File: config.mk
export PLATFORM = ihp-sg13g2
export DESIGN_NAME = option_dispatch
export DESIGN_NICKNAME = d
export VERILOG_FILES = /design/src/rtl/option_dispatch.sv
export SDC_FILE = /design/constraint.sdc
export NUM_CORES = 1
export LEC_CHECK = 0
export BUFFER_PORTS_ARGS = -buffer_cell sg13g2_buf_4
export CELL_PAD_IN_SITES_DETAIL_PLACEMENT = 1
export CELL_PAD_IN_SITES_GLOBAL_PLACEMENT = 1
export CORE_ASPECT_RATIO = 1.4
export CORE_MARGIN = 30
export CORE_UTILIZATION = 41
export CTS_CLUSTER_DIAMETER = 60
export DETAILED_ROUTE_END_ITERATION = 10
export PLACE_DENSITY = 0.89
export SYNTH_ARGS = -nofsm -noshare
export SYNTH_HDL_FRONTEND = slang
export SYNTH_SLANG_ARGS = --single-unit
File: constraint.sdc
create_clock -name clk -period 10.5 [get_ports clk]
set_input_delay 0.525 -clock clk [delete_from_list [all_inputs] [get_ports clk]]
set_output_delay 0.525 -clock clk [all_outputs]
set_load 0.05 [all_outputs]
File: src/rtl/option_dispatch.sv
// rtl/option_dispatch.sv - round-robin option packet dispatch to pricing engines and result merge
module option_dispatch #(
    parameter int NUM_ENGINES = 4,
    parameter int PKT_W       = 200,
    parameter int ID_W        = 32,
    parameter int PRICE_W     = 32
) (
    input  logic                             clk,
    input  logic                             rst,
    input  logic                             in_valid,
    output logic                             in_ready,
    input  logic [PKT_W-1:0]                 in_packet,
    output logic [NUM_ENGINES-1:0]           eng_start,
    output logic [PKT_W-1:0]                 eng_packet,
    input  logic [NUM_ENGINES-1:0]           eng_done,
    input  logic [NUM_ENGINES*PRICE_W-1:0]   eng_price,
    output logic                             res_valid,
    input  logic                             res_ready,
    output logic [ID_W-1:0]                  res_option_id,
    output logic [PRICE_W-1:0]               res_price,
    output logic [$clog2(NUM_ENGINES)-1:0]   res_engine,
    output logic [$clog2(NUM_ENGINES):0]     busy_count,
    output logic                             err_spurious
);

    localparam int IDX_W = $clog2(NUM_ENGINES);
    localparam int CNT_W = IDX_W + 1;

    localparam logic [1:0] S_IDLE = 2'd0;
    localparam logic [1:0] S_RUN  = 2'd1;
    localparam logic [1:0] S_HOLD = 2'd2;

    localparam logic [NUM_ENGINES-1:0] ONE_HOT0 = {{(NUM_ENGINES-1){1'b0}}, 1'b1};

    logic [1:0]         slot_state     [NUM_ENGINES];
    logic [1:0]         slot_state_nxt [NUM_ENGINES];
    logic [ID_W-1:0]    slot_id        [NUM_ENGINES];
    logic [PRICE_W-1:0] slot_price     [NUM_ENGINES];

    logic [IDX_W-1:0]       disp_ptr;
    logic [IDX_W-1:0]       res_ptr;
    logic [NUM_ENGINES-1:0] idle_vec;
    logic [NUM_ENGINES-1:0] run_vec;
    logic [NUM_ENGINES-1:0] hold_vec;
    logic [IDX_W-1:0]       grant_idx;
    logic [IDX_W-1:0]       src_idx;
    logic                   dispatch;
    logic                   out_load;
    logic                   spurious;

    // Increment a slot index, wrapping at NUM_ENGINES (which need not be a power of two).
    function automatic logic [IDX_W-1:0] wrap_inc(input logic [IDX_W-1:0] v);
        logic [IDX_W-1:0] r;
        if (v == IDX_W'(NUM_ENGINES - 1)) begin
            r = '0;
        end else begin
            r = v + 1'b1;
        end
        return r;
    endfunction

    // First set bit of req at or after ptr, wrapping; lowest set bit overall when none at/after ptr.
    function automatic logic [IDX_W-1:0] rr_pick(input logic [NUM_ENGINES-1:0] req,
                                                 input logic [IDX_W-1:0]       ptr);
        logic [IDX_W-1:0] hi_idx;
        logic [IDX_W-1:0] lo_idx;
        logic             hi_hit;
        hi_idx = '0;
        lo_idx = '0;
        hi_hit = 1'b0;
        for (int i = NUM_ENGINES - 1; i >= 0; i--) begin
            if (req[i]) begin
                lo_idx = IDX_W'(i);
                if (i >= int'(ptr)) begin
                    hi_idx = IDX_W'(i);
                    hi_hit = 1'b1;
                end
            end
        end
        return hi_hit ? hi_idx : lo_idx;
    endfunction

    // Slot status vectors, readiness and occupancy, all from registered slot state.
    always_comb begin
        idle_vec   = '0;
        run_vec    = '0;
        hold_vec   = '0;
        busy_count = '0;
        for (int k = 0; k < NUM_ENGINES; k++) begin
            idle_vec[k] = (slot_state[k] == S_IDLE);
            run_vec[k]  = (slot_state[k] == S_RUN);
            hold_vec[k] = (slot_state[k] == S_HOLD);
            if (slot_state[k] != S_IDLE) begin
                busy_count = busy_count + CNT_W'(1);
            end
        end
        in_ready = |idle_vec;
    end

    // Arbitration: which idle slot takes a new packet, which held result goes out.
    always_comb begin
        grant_idx = rr_pick(idle_vec, disp_ptr);
        src_idx   = rr_pick(hold_vec, res_ptr);
        dispatch  = in_valid & in_ready;
        out_load  = (|hold_vec) & (~res_valid | res_ready);
        spurious  = |(eng_done & ~run_vec);
    end

    // Per-slot state register.
    always_ff @(posedge clk or posedge rst) begin
        if (rst) begin
            for (int k = 0; k < NUM_ENGINES; k++) begin
                slot_state[k] <= S_IDLE;
            end
        end else begin
            for (int k = 0; k < NUM_ENGINES; k++) begin
                slot_state[k] <= slot_state_nxt[k];
            end
        end
    end

    // Per-slot next state: dispatch starts work, done parks the result, output load frees it.
    always_comb begin
        for (int k = 0; k < NUM_ENGINES; k++) begin
            slot_state_nxt[k] = slot_state[k];
            case (slot_state[k])
                S_IDLE: begin
                    if (dispatch && (grant_idx == IDX_W'(k))) begin
                        slot_state_nxt[k] = S_RUN;
                    end
                end
                S_RUN: begin
                    if (eng_done[k]) begin
                        slot_state_nxt[k] = S_HOLD;
                    end
                end
                S_HOLD: begin
                    if (out_load && (src_idx == IDX_W'(k))) begin
                        slot_state_nxt[k] = S_IDLE;
                    end
                end
                default: begin
                    slot_state_nxt[k] = S_IDLE;
                end
            endcase
        end
    end

    // Dispatch side: start pulse, registered packet copy, option_id tag capture.
    always_ff @(posedge clk or posedge rst) begin
        if (rst) begin
            disp_ptr   <= '0;
            eng_start  <= '0;
            eng_packet <= '0;
            for (int k = 0; k < NUM_ENGINES; k++) begin
                slot_id[k] <= '0;
            end
        end else begin
            eng_start <= '0;
            if (dispatch) begin
                disp_ptr           <= wrap_inc(grant_idx);
                eng_start          <= ONE_HOT0 << grant_idx;
                eng_packet         <= in_packet;
                slot_id[grant_idx] <= in_packet[PKT_W-1 -: ID_W];
            end
        end
    end

    // Capture engine prices on completion of running slots only.
    always_ff @(posedge clk or posedge rst) begin
        if (rst) begin
            for (int k = 0; k < NUM_ENGINES; k++) begin
                slot_price[k] <= '0;
            end
        end else begin
            for (int k = 0; k < NUM_ENGINES; k++) begin
                if (run_vec[k] && eng_done[k]) begin
                    slot_price[k] <= eng_price[k*PRICE_W +: PRICE_W];
                end
            end
        end
    end

    // Output register: refill from a held slot whenever empty or being consumed.
    always_ff @(posedge clk or posedge rst) begin
        if (rst) begin
            res_ptr       <= '0;
            res_valid     <= 1'b0;
            res_option_id <= '0;
            res_price     <= '0;
            res_engine    <= '0;
        end else begin
            if (out_load) begin
                res_valid     <= 1'b1;
                res_option_id <= slot_id[src_idx];
                res_price     <= slot_price[src_idx];
                res_engine    <= src_idx;
                res_ptr       <= wrap_inc(src_idx);
            end else if (res_ready) begin
                res_valid <= 1'b0;
            end
        end
    end

    // Sticky flag for completions arriving on slots that were not running.
    always_ff @(posedge clk or posedge rst) begin
        if (rst) begin
            err_spurious <= 1'b0;
        end else if (spurious) begin
            err_spurious <= 1'b1;
        end
    end

endmodule

File: ihp-sg13g2_excerpts/config.mk
# Some lines of ihp-sg13g2/config.mk
# A value set with ?= is a default, which the design's own settings replace.
export DONT_USE_CELLS += \
sg13g2_lgcp_1 \
sg13g2_sighold \
sg13g2_slgcp_1 \
sg13g2_dfrbp_2
export CORE_MARGIN ?= 17.5
export PLACE_DENSITY ?= 0.65
export MIN_ROUTING_LAYER    ?= Metal2
export MAX_ROUTING_LAYER    ?= Metal5
File: ihp-sg13g2_excerpts/tech.lef
# Some lines of ihp-sg13g2/lef/sg13g2_tech.lef
LAYER Metal1
  TYPE ROUTING ;
  DIRECTION HORIZONTAL ;
  PITCH 0.42 ;
  WIDTH 0.16 ;
END Metal1
LAYER Metal2
  TYPE ROUTING ;
  DIRECTION VERTICAL ;
  PITCH 0.48 ;
  WIDTH 0.20 ;
END Metal2
LAYER Metal3
  TYPE ROUTING ;
  DIRECTION HORIZONTAL ;
  PITCH 0.42 ;
  WIDTH 0.20 ;
END Metal3
LAYER Metal4
  TYPE ROUTING ;
  DIRECTION VERTICAL ;
  PITCH 0.48 ;
  WIDTH 0.20 ;
END Metal4
LAYER Metal5
  TYPE ROUTING ;
  DIRECTION HORIZONTAL ;
  PITCH 0.42 ;
  WIDTH 0.20 ;
END Metal5
# Some lines of ihp-sg13g2/lef/sg13g2_stdcell.lef
SITE CoreSite
  CLASS CORE ;
  SIZE 0.48 BY 3.78 ;
END CoreSite
File: ihp-sg13g2_excerpts/setRC.tcl
# Some lines of ihp-sg13g2/setRC.tcl
# Resistance in kohm and capacitance in pF, per um of wire. Final timing uses extracted values instead.
set_layer_rc -layer Metal2 -resistance 2.53519E-03 -capacitance 1.69121E-04
set_layer_rc -layer Metal3 -resistance 1.54329E-03 -capacitance 1.82832E-04
set_layer_rc -layer Metal4 -resistance 6.31424E-04 -capacitance 1.66454E-04
set_layer_rc -layer Metal5 -resistance 6.84051E-04 -capacitance 8.57431E-05
set_wire_rc -signal -resistance 2.07259E-03 -capacitance 1.73072E-04
set_wire_rc -clock -resistance 2.48603E-03 -capacitance 1.44812E-04
File: ihp-sg13g2_excerpts/cells.lib
/* An excerpt, not the whole library; the values are those that the flow read. It holds, for a
   selection of cell families, the type with the most instances after synthesis (run 1). It also
   covers part of the worst setup path after synthesis (run 1). Some of that path's arcs have their
   delay table, with only the index points near the path's slews and loads. Where several tables fit
   an arc's edges, the slowest sets its delay; tables that set no delay on this path are left out.
   The other tables are samples, cut to their first index points. Other cells, attributes and tables
   are omitted. */
/* ihp-sg13g2/lib/sg13g2_stdcell_typ_1p20V_25C.lib */
library (sg13g2_stdcell_typ_1p20V_25C) {
  delay_model : table_lookup;
  capacitive_load_unit (1,pf);
  leakage_power_unit : "1pW";
  time_unit : "1ns";
  voltage_unit : "1V";
  nom_temperature : 25;
  nom_voltage : 1.2;
  operating_conditions (sg13g2_stdcell_typ_1p20V_25C) {
    process : 1;
    temperature : 25;
    voltage : 1.2;
  }
  lu_table_template (TIMING_DELAY_7x7ds1) {
    variable_1 : input_net_transition;
    variable_2 : total_output_net_capacitance;
  }
  power_lut_template (passive_POWER_7x1ds1) {
    variable_1 : input_transition_time;
  }
  cell (sg13g2_and3_1) {
    area : 12.7008;
    cell_leakage_power : 146.662;
    pin (X) {
      direction : "output";
      function : "(A*B*C)";
      max_capacitance : 0.3;
    }
    pin (A) {
      direction : "input";
      capacitance : 0.00253572;
    }
    pin (B) {
      direction : "input";
      capacitance : 0.00251441;
    }
    pin (C) {
      direction : "input";
      capacitance : 0.00252248;
    }
  }
  cell (sg13g2_buf_16) {
    area : 45.36;
    pin (X) {
      direction : "output";
      function : "A";
      max_capacitance : 4.8;
      timing () {
        related_pin : "A";
        timing_sense : positive_unate;
        timing_type : combinational;
        cell_rise (TIMING_DELAY_7x7ds1) {
          index_1 ("0.0186, 0.0966, 0.174");
          index_2 ("0.001, 0.3744, 0.624");
          values ( \
            "0.0559696, 0.129942, 0.174003", \
            "0.09361, 0.168776, 0.212744", \
            "0.118026, 0.195208, 0.238981" \
          );
        }
      }
    }
    pin (A) {
      direction : "input";
      capacitance : 0.0170499;
    }
  }
  cell (sg13g2_dfrbpq_1) {
    area : 48.9888;
    cell_leakage_power : 510.516;
    pin (Q) {
      direction : "output";
      function : "IQ";
      max_capacitance : 0.3;
      timing () {
        related_pin : "CLK";
        timing_sense : non_unate;
        timing_type : rising_edge;
        cell_rise (TIMING_DELAY_7x7ds1) {
          index_1 ("0.0186, 0.0966");
          index_2 ("0.001, 0.0234, 0.039");
          values ( \
            "0.156312, 0.221556, 0.264872", \
            "0.193883, 0.259702, 0.303134" \
          );
        }
      }
    }
    pin (CLK) {
      direction : "input";
      capacitance : 0.00276968;
      internal_power () {
        rise_power (passive_POWER_7x1ds1) {
          index_1 ("0.0186, 0.0966");
          values ( \
            "0.0110468, 0.0106605" \
          );
        }
      }
    }
    pin (D) {
      direction : "input";
      capacitance : 0.00141962;
    }
    pin (RESET_B) {
      direction : "input";
      capacitance : 0.00508666;
    }
    ff (IQ,IQN) {
      clear : "RESET_B'";
      clocked_on : "CLK";
      next_state : "D";
    }
  }
  cell (sg13g2_inv_1) {
    area : 5.4432;
    pin (Y) {
      direction : "output";
      function : "!(A)";
      max_capacitance : 0.3;
      timing () {
        related_pin : "A";
        timing_sense : negative_unate;
        timing_type : combinational;
        cell_fall (TIMING_DELAY_7x7ds1) {
          index_1 ("0.3294, 0.6408, 1.263");
          index_2 ("0.039, 0.0648, 0.108");
          values ( \
            "0.259958, 0.33725, 0.447722", \
            "0.355484, 0.457674, 0.59548", \
            "0.493138, 0.633677, 0.820791" \
          );
        }
      }
    }
    pin (A) {
      direction : "input";
      capacitance : 0.00286745;
    }
  }
  cell (sg13g2_mux2_1) {
    area : 18.144;
    cell_leakage_power : 246.339;
    pin (X) {
      direction : "output";
      function : "(!S*A0)+(S*A1)";
      max_capacitance : 0.3;
      timing () {
        related_pin : "S";
        timing_sense : negative_unate;
        timing_type : combinational;
        when : "(A0 * !A1)";
        cell_fall (TIMING_DELAY_7x7ds1) {
          index_1 ("0.0186, 0.0966");
          index_2 ("0.001, 0.0234");
          values ( \
            "0.138607, 0.204684", \
            "0.171992, 0.237997" \
          );
        }
      }
    }
    pin (A0) {
      direction : "input";
      capacitance : 0.00278055;
    }
    pin (A1) {
      direction : "input";
      capacitance : 0.00288461;
    }
    pin (S) {
      direction : "input";
      capacitance : 0.00505031;
    }
  }
  cell (sg13g2_nand2_1) {
    area : 7.2576;
    cell_leakage_power : 81.2456;
    pin (Y) {
      direction : "output";
      function : "!(A*B)";
      max_capacitance : 0.3;
    }
    pin (A) {
      direction : "input";
      capacitance : 0.00288593;
    }
    pin (B) {
      direction : "input";
      capacitance : 0.00297812;
    }
  }
  cell (sg13g2_nor2_1) {
    area : 7.2576;
    pin (Y) {
      direction : "output";
      function : "!(A+B)";
      max_capacitance : 0.3;
      timing () {
        related_pin : "A";
        timing_sense : negative_unate;
        timing_type : combinational;
        cell_fall (TIMING_DELAY_7x7ds1) {
          index_1 ("0.0186, 0.0966");
          index_2 ("0.001, 0.0234");
          values ( \
            "0.025147, 0.0766595", \
            "0.0514367, 0.123247" \
          );
        }
      }
    }
    pin (A) {
      direction : "input";
      capacitance : 0.00304068;
    }
    pin (B) {
      direction : "input";
      capacitance : 0.00291906;
    }
  }
  cell (sg13g2_o21ai_1) {
    area : 9.072;
    cell_leakage_power : 126.64;
    pin (Y) {
      direction : "output";
      function : "!((A1+A2)*B1)";
      max_capacitance : 0.3;
    }
    pin (A1) {
      direction : "input";
      capacitance : 0.00337155;
    }
    pin (A2) {
      direction : "input";
      capacitance : 0.0033406;
    }
    pin (B1) {
      direction : "input";
      capacitance : 0.00320963;
    }
  }
}
# Use of the excerpt's cells after synthesis (run 1)
[synth_cell_usage]
columns = ["cell_type", "n", "area_um2"]
rows = [
  ["dfrbpq_1", 540, 26454.0],
  ["mux2_1", 522, 9471.2],
  ["and3_1", 128, 1625.7],
  ["o21ai_1", 83, 753.0],
  ["nand2_1", 76, 551.6],
  ["buf_16", 23, 1043.3],
  ["nor2_1", 10, 72.6],
  ["inv_1", 10, 54.4],
  ["types not in the excerpt (23)", 420, 5034.7],
  ["all cells", 1812, 45060.4],
]

# Worst setup path after synthesis (run 1), arc by arc
# OpenSTA, ideal clock, no wires.
[synth_launch]
kind = "register -> register"
launch_clock_arrival_ns = 0.0000
[synth_arcs]
columns = ["cell_type", "arc", "edge_in_out", "input_slew_ns", "load_pF", "arc_delay_ns"]
rows = [
  ["dfrbpq_1", "CLK->Q", "rise->rise", 0.0000, 0.0173, 0.1948],
  ["buf_16", "A->X", "rise->rise", 0.0798, 0.0164, 0.0886],
  ["nor2_1", "A->Y", "rise->fall", 0.0210, 0.0036, 0.0319],
  ["buf_4", "A->X", "fall->fall", 0.0225, 0.0256, 0.0814],
  ["nor4_2", "B->Y", "fall->rise", 0.0344, 0.0558, 0.4402],
  ["inv_1", "A->Y", "rise->fall", 0.5169, 0.0529, 0.3670],
  ["nand2_1", "B->Y", "fall->rise", 0.2703, 0.0087, 0.1200],
  ["buf_8", "A->X", "rise->rise", 0.0933, 0.0869, 0.1262],
  ["buf_16", "A->X", "rise->rise", 0.0582, 0.1387, 0.1026],
  ["buf_16", "A->X", "rise->rise", 0.0493, 0.0510, 0.0808],
  ["mux2_1", "S->X", "rise->fall", 0.0279, 0.0014, 0.1439],
]
[synth_path_end]
arrival_time_ns = 1.7774
t_required_ns = 10.3766
setup_slack_ns = 8.5992

==> results.json, run 1 <==
{
  "dpl_worst_slack_ns": 7.53,
  "use_metal3": 0.177,
  "grt_busiest_layer": "Metal2",
  "fmax_mhz": 332,
  "crit_path_start_kind": "flop",
  "postLayoutCoreUtil": 0.526,
  "gr-usage-metal2": 0.240,
  "slew_headroom": 0.750,
  "wl_metal4_mm": 2.17,
  "syn_area_um2": 45100,
  "startpoint": "slot_state[7]",
  "finalSetupViolCount": 0,
  "ys_types": 31,
  "num_antenna_cells": 0,
  "drive_above_1_share": 0.278,
  "io_buffers": 611,
  "gp_congestion": 0.663,
  "grt_util_metal4": 0.00152,
  "status": "complete, but fails checks",
  "final_nets": 2921,
  "cts_buffers": 88,
  "clk_latency_ns": 0.34,
  "timing.final.crit_share": 0.287,
  "grt_max_degree": 17,
  "final_cell_mix": "buf_4 (611), dfrbpq_1 (540), mux2_1 (522)",
  "core_area_um2": 109000,
  "die_y_um": 452,
  "tns_ns": 0,
  "dr_total_vias": 17402,
  "drv_fanout": 1,
  "p_leak_nw": 3530,
  "finalHoldViolations": 0,
  "yosysWarnings": 1,
  "num_rows": 103,
  "antenna_found_initial": 0,
  "area_growth_pct": 27.3,
  "io_pins": 612,
  "initial_utilization": 0.414,
  "grt_pass1_vias": 19392,
  "rsz0062_at_grt": "no",
  "irDropWorstVdd_mv": 2.33,
  "skew_ns": 0.0179,
  "cts_resized": 0,
  "cts_tree": "built",
  "fin_crit_ns": 3.02,
  "violations": "max-fanout violations",
  "clk_pin_slew_ns": 0.02,
  "metal3_length_mm": 60.0,
  "drc_errors": 0,
  "first_iter_violations": 1091,
  "synth.avg_cell_area_um2": 24.9,
  "wl_metal2_mm": 61.9,
  "worstHoldStart": "res_engine[1]",
  "worstPathMaxFanout": 8,
  "worstHoldPathType": "flop to flop",
  "yosysSeqAreaShare": 0.587,
  "ys_seq_elements": 540,
  "cts_root_buf": "buf_16",
  "fin_cells": 2603,
  "die-area_um2": 154000,
  "final_area_um2": 57300,
  "cap_viol_max_count": 0,
  "htree_levels": 4,
  "cts_buffer_depth": 3,
  "overflow": 0,
  "final_common_cell": "buf_4",
  "r2r-start": "slot_state[7]",
  "viasPerCell": 6.69,
  "placed_area_um2": 52700,
  "ant_nets": 0,
  "post-cts-setup-buffers": 0,
  "path_class": "flop to flop",
  "dp_cells": 2495,
  "die_x_um": 340,
  "synth_fp_nets": 2148,
  "drt_pass1_iterations": 5,
  "num_tap_cells": 0,
  "synthCells": 1812,
  "grt_usage": 0.103,
  "grt_first_pass_wirelength_mm": 176,
  "max_slew.worst_pin.slew_ns": 0.627,
  "finalMaxSlewViolations": 0,
  "cp-end-kind": "flop",
  "wire_per_inst_um": 47.7,
  "p_per_area_nw_per_um2": 159,
  "routed_wl_mm": 124,
  "worst_slack_ns": 7.48,
  "worstPathArrival_ns": 3.22,
  "ys.flop_type": "dfrbpq_1",
  "numClockSinks": 540,
  "ctsHoldBuffers": 0,
  "rrSetupSlack_ns": 7.48,
  "cp.required_ns": 10.70,
  "detailed_place_hpwl_mm": 101
}
## per-stage QoR
stage	total power [mW]	hold slack (ns)
floorplan	6.39	0.298
global placement	6.95	0.282
detailed placement	7.08	0.292
CTS	9.16	0.300
global route	9.47	0.270
finish	9.14	0.299
## path summary, 6_finish.rpt
path                       cells past startpoint               to
setup / recovery                              12  eng_packet[126]
max in group asynchronous                      8  eng_packet[107]
setup reg to reg                              12  eng_packet[126]
min in group asynchronous                      2  eng_packet[166]
hold / removal                                 2    res_engine[1]
hold reg to reg                                2    res_engine[1]
## worst max-delay path, stage by stage (launching register included)
cell      delay (ns)
dfrbpq_1        0.24
nor2_1          0.20
nor4_2          0.23
inv_1           0.09
nand2_1         0.23
buf_1           0.22
buf_1           0.24
buf_1           0.22
buf_1           0.22
buf_1           0.25
buf_1           0.25
buf_1           0.27
mux2_1          0.23
## where the power goes
group / total [mW] / switching [mW] / internal (mW)
Combinational: 2.93 / 1.57 / 1.36
Sequential: 4.16 / 0.328 / 3.84
Clock: 2.04 / 0.648 / 1.39
Total: 9.14 / 2.55 / 6.59
## kinds of logic (layout without fill, tap and decap cells)
family,count (synthesis),count (layout),synth area share
mux,522,522,0.210
xor+xnor,3,3,0.000966
buf+inv,201,992,0.0699
flops,540,540,0.587
compound gates,227,227,0.0594
simple gates,319,319,0.0725
## flip-flops by register name, summed over array words and instances, names as in the netlist, 4 cells and up
register / count
slot_price: 128
eng_start: 4
res_option_id: 32
slot_id: 128
eng_packet: 200
res_price: 32
slot_state: 8
## cell usage after synthesis (4+ instances only)
library cell    n  share of area
buf_16         23          0.023
and3_1        128          0.036
o21ai_1        83          0.017
buf_2          46         0.0093
mux2_1        522           0.21
and2_1         67          0.013
inv_1          10         0.0012
nor2_1         10         0.0016
buf_8          36          0.019
a21oi_1         4        0.00081
nand3b_1        6         0.0017
a221oi_1       66          0.021
a21o_1         66          0.019
nand2b_1       12         0.0024
nand2_1        76          0.012
buf_1          64          0.010
nor3_1          4        0.00081
dfrbpq_1      540           0.59
buf_4          22         0.0071
a22oi_1         7         0.0017
## layout make-up
type	count	area (um^2)
multi-input cells	1071	15500
repair buffers	874	10800
flip-flops and latches	540	26500
clock inverters	6	38.1
clock buffers	102	4560
fillers	6345	51600
inverters	10	54.4
## layer usage
layer / part of all wire / up-vias
Metal5: 0.00039 / -
Metal4: 0.017 / 4
Metal1: - / 8466
Metal3: 0.48 / 325
Metal2: 0.50 / 8607
No activity file was read; power rests on OpenSTA's default activity.
==> inputs of run 2 (changes only) <==
==> constraint.sdc (replaced) <==
create_clock -name clk -period 2.7 [get_ports clk]
set_input_delay 0.135 -clock clk [delete_from_list [all_inputs] [get_ports clk]]
set_output_delay 0.135 -clock clk [all_outputs]
set_load 0.05 [all_outputs]
==> results.json, run 2 (same netlist as run 1, synthesis figures left out) <==
{
  "multi_input_area_um2": 15500,
  "p_leak_nw": 3260,
  "skew_ns": 0.0149,
  "die-area_um2": 154000,
  "nFillCells": 6097,
  "tns_ns": 0,
  "switching_share": 0.294,
  "p_per_area_nw_per_um2": 582,
  "area_growth_pct": 39.5,
  "worstHoldPathType": "primary input to flop",
  "final_cell_mix": "buf_4 (613), dfrbpq_1 (540), mux2_1 (522)",
  "irDropWorstVdd_mv": 8.69,
  "antenna_found_initial": 2,
  "rsz0062_at_grt": "no",
  "seqPwrFrac": 0.448,
  "cts_buffer_depth": 3,
  "first_iter_violations": 1546,
  "violations": "max-fanout violations",
  "final_nets": 3274,
  "die_y_um": 452,
  "die_x_um": 340,
  "crit_chain": "buf_1 > inv_1 > nand3_1 > buf_1 > buf_1 > buf_1 > buf_1 > and3_1 > a221oi_1 > o21ai_1 > a21o_1",
  "worstPathArrival_ns": 2.43,
  "grt_pass1_vias": 21921,
  "finalSetupViolCount": 0,
  "fmax_mhz": 451,
  "max_slew.worst_pin.slew_ns": 0.536,
  "htree_levels": 4,
  "cp.required_ns": 2.91,
  "dr_total_vias": 20616,
  "ant_nets": 0,
  "post-cts-setup-buffers": 0,
  "gp_congestion": 0.640,
  "crit_path_start_kind": "flop",
  "wire_per_inst_um": 52.1,
  "register_area_um2": 26500,
  "drive_above_1_share": 0.252,
  "drt_pass1_iterations": 5,
  "drc_errors": 0,
  "worstPathMaxFanout": 8,
  "drv_fanout": 1,
  "overflow": 0,
  "detailed_place_hpwl_mm": 100,
  "final_common_cell": "buf_4",
  "cts_resized": 0,
  "fin_crit_ns": 2.22,
  "timing.final.crit_share": 0.822,
  "viasPerCell": 6.98,
  "biggestRegsByFlops": "eng_packet (200), slot_id (128), slot_price (128)",
  "num_tap_cells": 0,
  "initial_utilization": 0.414,
  "finalMaxSlewViolations": 0,
  "status": "complete, but fails checks",
  "routed_wl_mm": 154,
  "grt_max_degree": 17,
  "io_pins": 612,
  "numClockSinks": 540,
  "slew_headroom": 0.786,
  "cts_buffers": 86,
  "crit_path_top_delay_cell": "dfrbpq_1",
  "grt_first_pass_wirelength_mm": 214,
  "io_buffers": 611,
  "finalHoldViolations": 0,
  "path_class": "flop to flop",
  "core_area_um2": 109000,
  "pwr-share-clk": 0.217,
  "slowest_delay_ns": 0.26,
  "cap_viol_max_count": 0,
  "p_int_mw": 25.8,
  "crit_top_cell": "buf_1",
  "cts_root_buf": "buf_16",
  "clk_pin_slew_ns": 0.03,
  "largest-register": "eng_packet",
  "cp-end-kind": "flop",
  "cts_tree": "built",
  "combPwrFrac": 0.334,
  "num_rows": 103,
  "largest_reg_flops": 200,
  "clk_latency_ns": 0.34,
  "p_sw_mw": 10.8,
  "p_total_mw": 36.6,
  "grt_usage": 0.128
}
[run 2: stage by stage]
stage	cell area (um^2)	hold slack (ns)	utilization	setup WS, ns	instances
3_5_place_dp	53000	0.308	0.486	0.658	2518
6_report	62900	0.0954	0.577	0.481	2955
4_1_cts	62900	0.0430	0.577	0.611	2954
2_1_floorplan	45100	0.216	-	0.0438	1812
3_3_place_gp	53000	0.304	0.486	0.749	2518
5_1_grt	62900	0.0474	0.577	0.355	2955
[run 2: what timing repair did]
item,4_1_cts,5_1_grt
hold buffers,332,0
endpoints found under the hold margin,447,0
setup endpoints to repair,0,0
[run 2: cell type report]
type,count,area share
Sequential cell,540,0.421
Timing Repair Buffer,1229,0.261
Clock buffer,98,0.0704
Multi-Input combinational cell,1071,0.246
Antenna cell,1,0.0000866
Inverter,10,0.000952
Clock inverter,6,0.000606
[run 2: layer usage]
layer / vias to the layer above / wire (um) / GRT usage
Metal1: 9178 / - / -
Metal2: 10696 / 81300 / 0.328
Metal3: 729 / 65900 / 0.192
Metal4: 13 / 6610 / 0.00629
Metal5: - / 38 / 0
[run 2: power groups by stage]
stage                     clock network [mW]  logic, mW  registers, mW
final                                   7.94       12.2           16.4
after global routing                    8.21       13.0           16.6
after CTS                               7.83       11.8           16.3
after detailed placement                   0       11.3           16.3
after global placement                     0       10.9           16.1
after floorplan                            0       7.23           17.3
[run 2: final timing paths]
check                                  start                end  slack (ns)  depth (start not counted)
worst max-delay path              res_ptr[1]  res_option_id[28]        0.48                         11
worst min-delay path               res_ready          res_valid         0.1                          3
worst max register to register    res_ptr[1]  res_option_id[28]        0.48                         11
worst min register to register  slot_id[115]       slot_id[115]        0.32                          1
max in group asynchronous                rst    eng_packet[168]        1.54                          7
min in group asynchronous                rst    eng_packet[194]        0.24                          3
[run 2: worst max-delay path: cells and delay by family (launching register included)]
kind,cells,cell delay (ns)
and+or+nand+nor,2,0.38
buffers and inverters,6,1.00
AOI/OAI and AO/OA,3,0.45
DFF,1,0.26
==> inputs of run 3 (changes only) <==
--- a/config.mk
+++ b/config.mk
@@ -10,10 +10,10 @@
 export CELL_PAD_IN_SITES_GLOBAL_PLACEMENT = 1
 export CORE_ASPECT_RATIO = 1.4
 export CORE_MARGIN = 30
-export CORE_UTILIZATION = 41
+export CORE_UTILIZATION = 46
 export CTS_CLUSTER_DIAMETER = 60
 export DETAILED_ROUTE_END_ITERATION = 10
-export PLACE_DENSITY = 0.89
+export PLACE_DENSITY = 0.94
 export SYNTH_ARGS = -nofsm -noshare
 export SYNTH_HDL_FRONTEND = slang
 export SYNTH_SLANG_ARGS = --single-unit
==> constraint.sdc (replaced) <==
create_clock -name clk -period 2.15 [get_ports clk]
set_input_delay 0.1075 -clock clk [delete_from_list [all_inputs] [get_ports clk]]
set_output_delay 0.1075 -clock clk [all_outputs]
set_load 0.05 [all_outputs]
==> results.json, run 3 (same netlist as run 1, synthesis figures left out) <==
{
  "crit_top_cell": "buf_1",
  "cts_buffers": 88,
  "wire_per_inst_um": 55.4,
  "p_per_area_nw_per_um2": 742,
  "violations": "max-fanout violations",
  "num_rows": 97,
  "worstPathMaxFanout": 8,
  "crit_path_start_kind": "flop",
  "cp.required_ns": 2.36,
  "drt_pass1_iterations": 5,
  "cp_top_family": "compound AO/OA/AOI/OAI gates",
  "io_buffers": 611,
  "status": "complete, but fails checks",
  "die-area_um2": 140000,
  "fin_crit_ns": 2.02,
  "worstPathArrival_ns": 2.23,
  "cts_buffer_depth": 3,
  "slew_headroom": 0.759,
  "largest-register": "eng_packet",
  "timing.final.crit_share": 0.940,
  "final_common_cell": "buf_4",
  "overflow": 0,
  "clk_latency_ns": 0.34,
  "numClockSinks": 540,
  "grt_max_degree": 17,
  "grt_usage": 0.150,
  "die_y_um": 430,
  "ant_nets": 0,
  "worstHoldPathType": "primary input to async pin",
  "core_area_um2": 96800,
  "rsz0062_at_grt": "no",
  "cp-end-kind": "flop",
  "cts_root_buf": "buf_16",
  "gp_congestion": 0.658,
  "grt_first_pass_wirelength_mm": 226,
  "wl_metal2_mm": 85.1,
  "skew_ns": 0.0107,
  "finalHoldViolations": 0,
  "drc_errors": 0,
  "final_cell_mix": "buf_4 (615), dfrbpq_1 (540), mux2_1 (522)",
  "routed_wl_mm": 165,
  "irDropWorstVdd_mv": 37.9,
  "viasPerCell": 7.23,
  "cts_tree": "built",
  "num_tap_cells": 0,
  "dp_cells": 2540,
  "drv_fanout": 1,
  "slowest_delay_ns": 0.26,
  "p_leak_nw": 2470,
  "cap_viol_max_count": 0,
  "metal3_length_mm": 69.6,
  "dr_total_vias": 21533,
  "final_nets": 3299,
  "first_iter_violations": 1869,
  "htree_levels": 4,
  "tns_ns": 0,
  "critPathBufInv": 2,
  "drive_above_1_share": 0.255,
  "area_growth_pct": 40.3,
  "finalSetupViolCount": 0,
  "io_pins": 612,
  "finalMaxSlewViolations": 0,
  "path_class": "flop to flop",
  "die_x_um": 325,
  "initial_utilization": 0.466,
  "crit_chain": "nor2b_2 > nand3_1 > a22oi_1 > nand2b_2 > buf_1 > buf_1 > o21ai_1 > a21o_1",
  "fin_cells": 2980,
  "post-cts-setup-buffers": 0,
  "grt_pass1_vias": 22480,
  "fmax_mhz": 495,
  "clk_pin_slew_ns": 0.03,
  "antenna_found_initial": 4,
  "max_slew.worst_pin.slew_ns": 0.604,
  "largest_reg_flops": 200,
  "biggestRegsByFlops": "eng_packet (200), slot_id (128), slot_price (128)",
  "crit_path_top_delay_cell": "nand2b_2",
  "wl_metal4_mm": 10.3,
  "detailed_place_hpwl_mm": 105
}
-- run 3: changes by cell type in the layout (fill, tap and decap cells not counted), moves of 2 or more --
cell,before,now
buf_4,613,615
buf_2,18,30
buf_8,2,4
buf_1,265,272
buf_16,97,99
inv_2,3,0
-- run 3: area by class of cell --
type	count	area, um^2
inverters	10	67.1
flip-flops and latches	540	26500
fillers	5120	33600
clock inverters	5	38.1
multi-input cells	1071	15500
diodes	1	5.44
repair buffers	1252	16700
clock buffers	101	4540
-- run 3: worst register-to-register path, stage delays in order (launching register included) --
cell and delay [ns]:
dfrbpq_1 0.23, nor2b_2 0.20, nand3_1 0.15, a22oi_1 0.24, nand2b_2 0.26, buf_1 0.26
buf_1 0.18, o21ai_1 0.22, a21o_1 0.16
-- run 3: final timing paths --
check,start,to,slack (ns),depth (start not counted)
worst min register to register,slot_id[13],slot_id[13],0.32,1
worst min-delay path,rst,res_option_id[11],0.17,3
worst max-delay path,slot_state[3],res_price[31],0.13,8
max in group asynchronous,rst,eng_packet[76],1.24,5
worst max register to register,slot_state[3],res_price[31],0.13,8
min in group clk,in_valid,slot_state[0],0.27,5
-- run 3: per-layer routing --
layer,up-vias,share of wire,GRT usage
Metal5,-,0.00098,0
Metal4,28,0.062,0.0155
Metal3,1101,0.42,0.220
Metal2,11170,0.52,0.383
Metal1,9234,-,-
-- run 3: stage by stage --
step	instance area [um^2]	power [mW]	worst slack, ns	util	hold WS [ns]
floorplan	45100	30.7	0.249	-	0.189
global placement	53200	34.1	0.396	0.550	0.284
detailed placement	53200	34.9	0.276	0.550	0.289
CTS	63200	45.8	0.202	0.653	0.107
global route	63200	48.3	0.0413	0.653	0.115
finish	63200	46.9	0.129	0.653	0.172
-- run 3: repair_timing --
action / 4_1_cts / 5_1_grt
resized for setup: 0 / 0
hold buffers: 333 / 0
hold endpoints to repair: 462 / 0
-- run 3: power breakdown --
part | switching [mW] | internal, mW | total, mW
combinational | 8.81 | 7.13 | 15.9
sequential | 1.94 | 18.7 | 20.7
clock | 3.51 | 6.77 | 10.3
total | 14.3 | 32.6 | 46.9
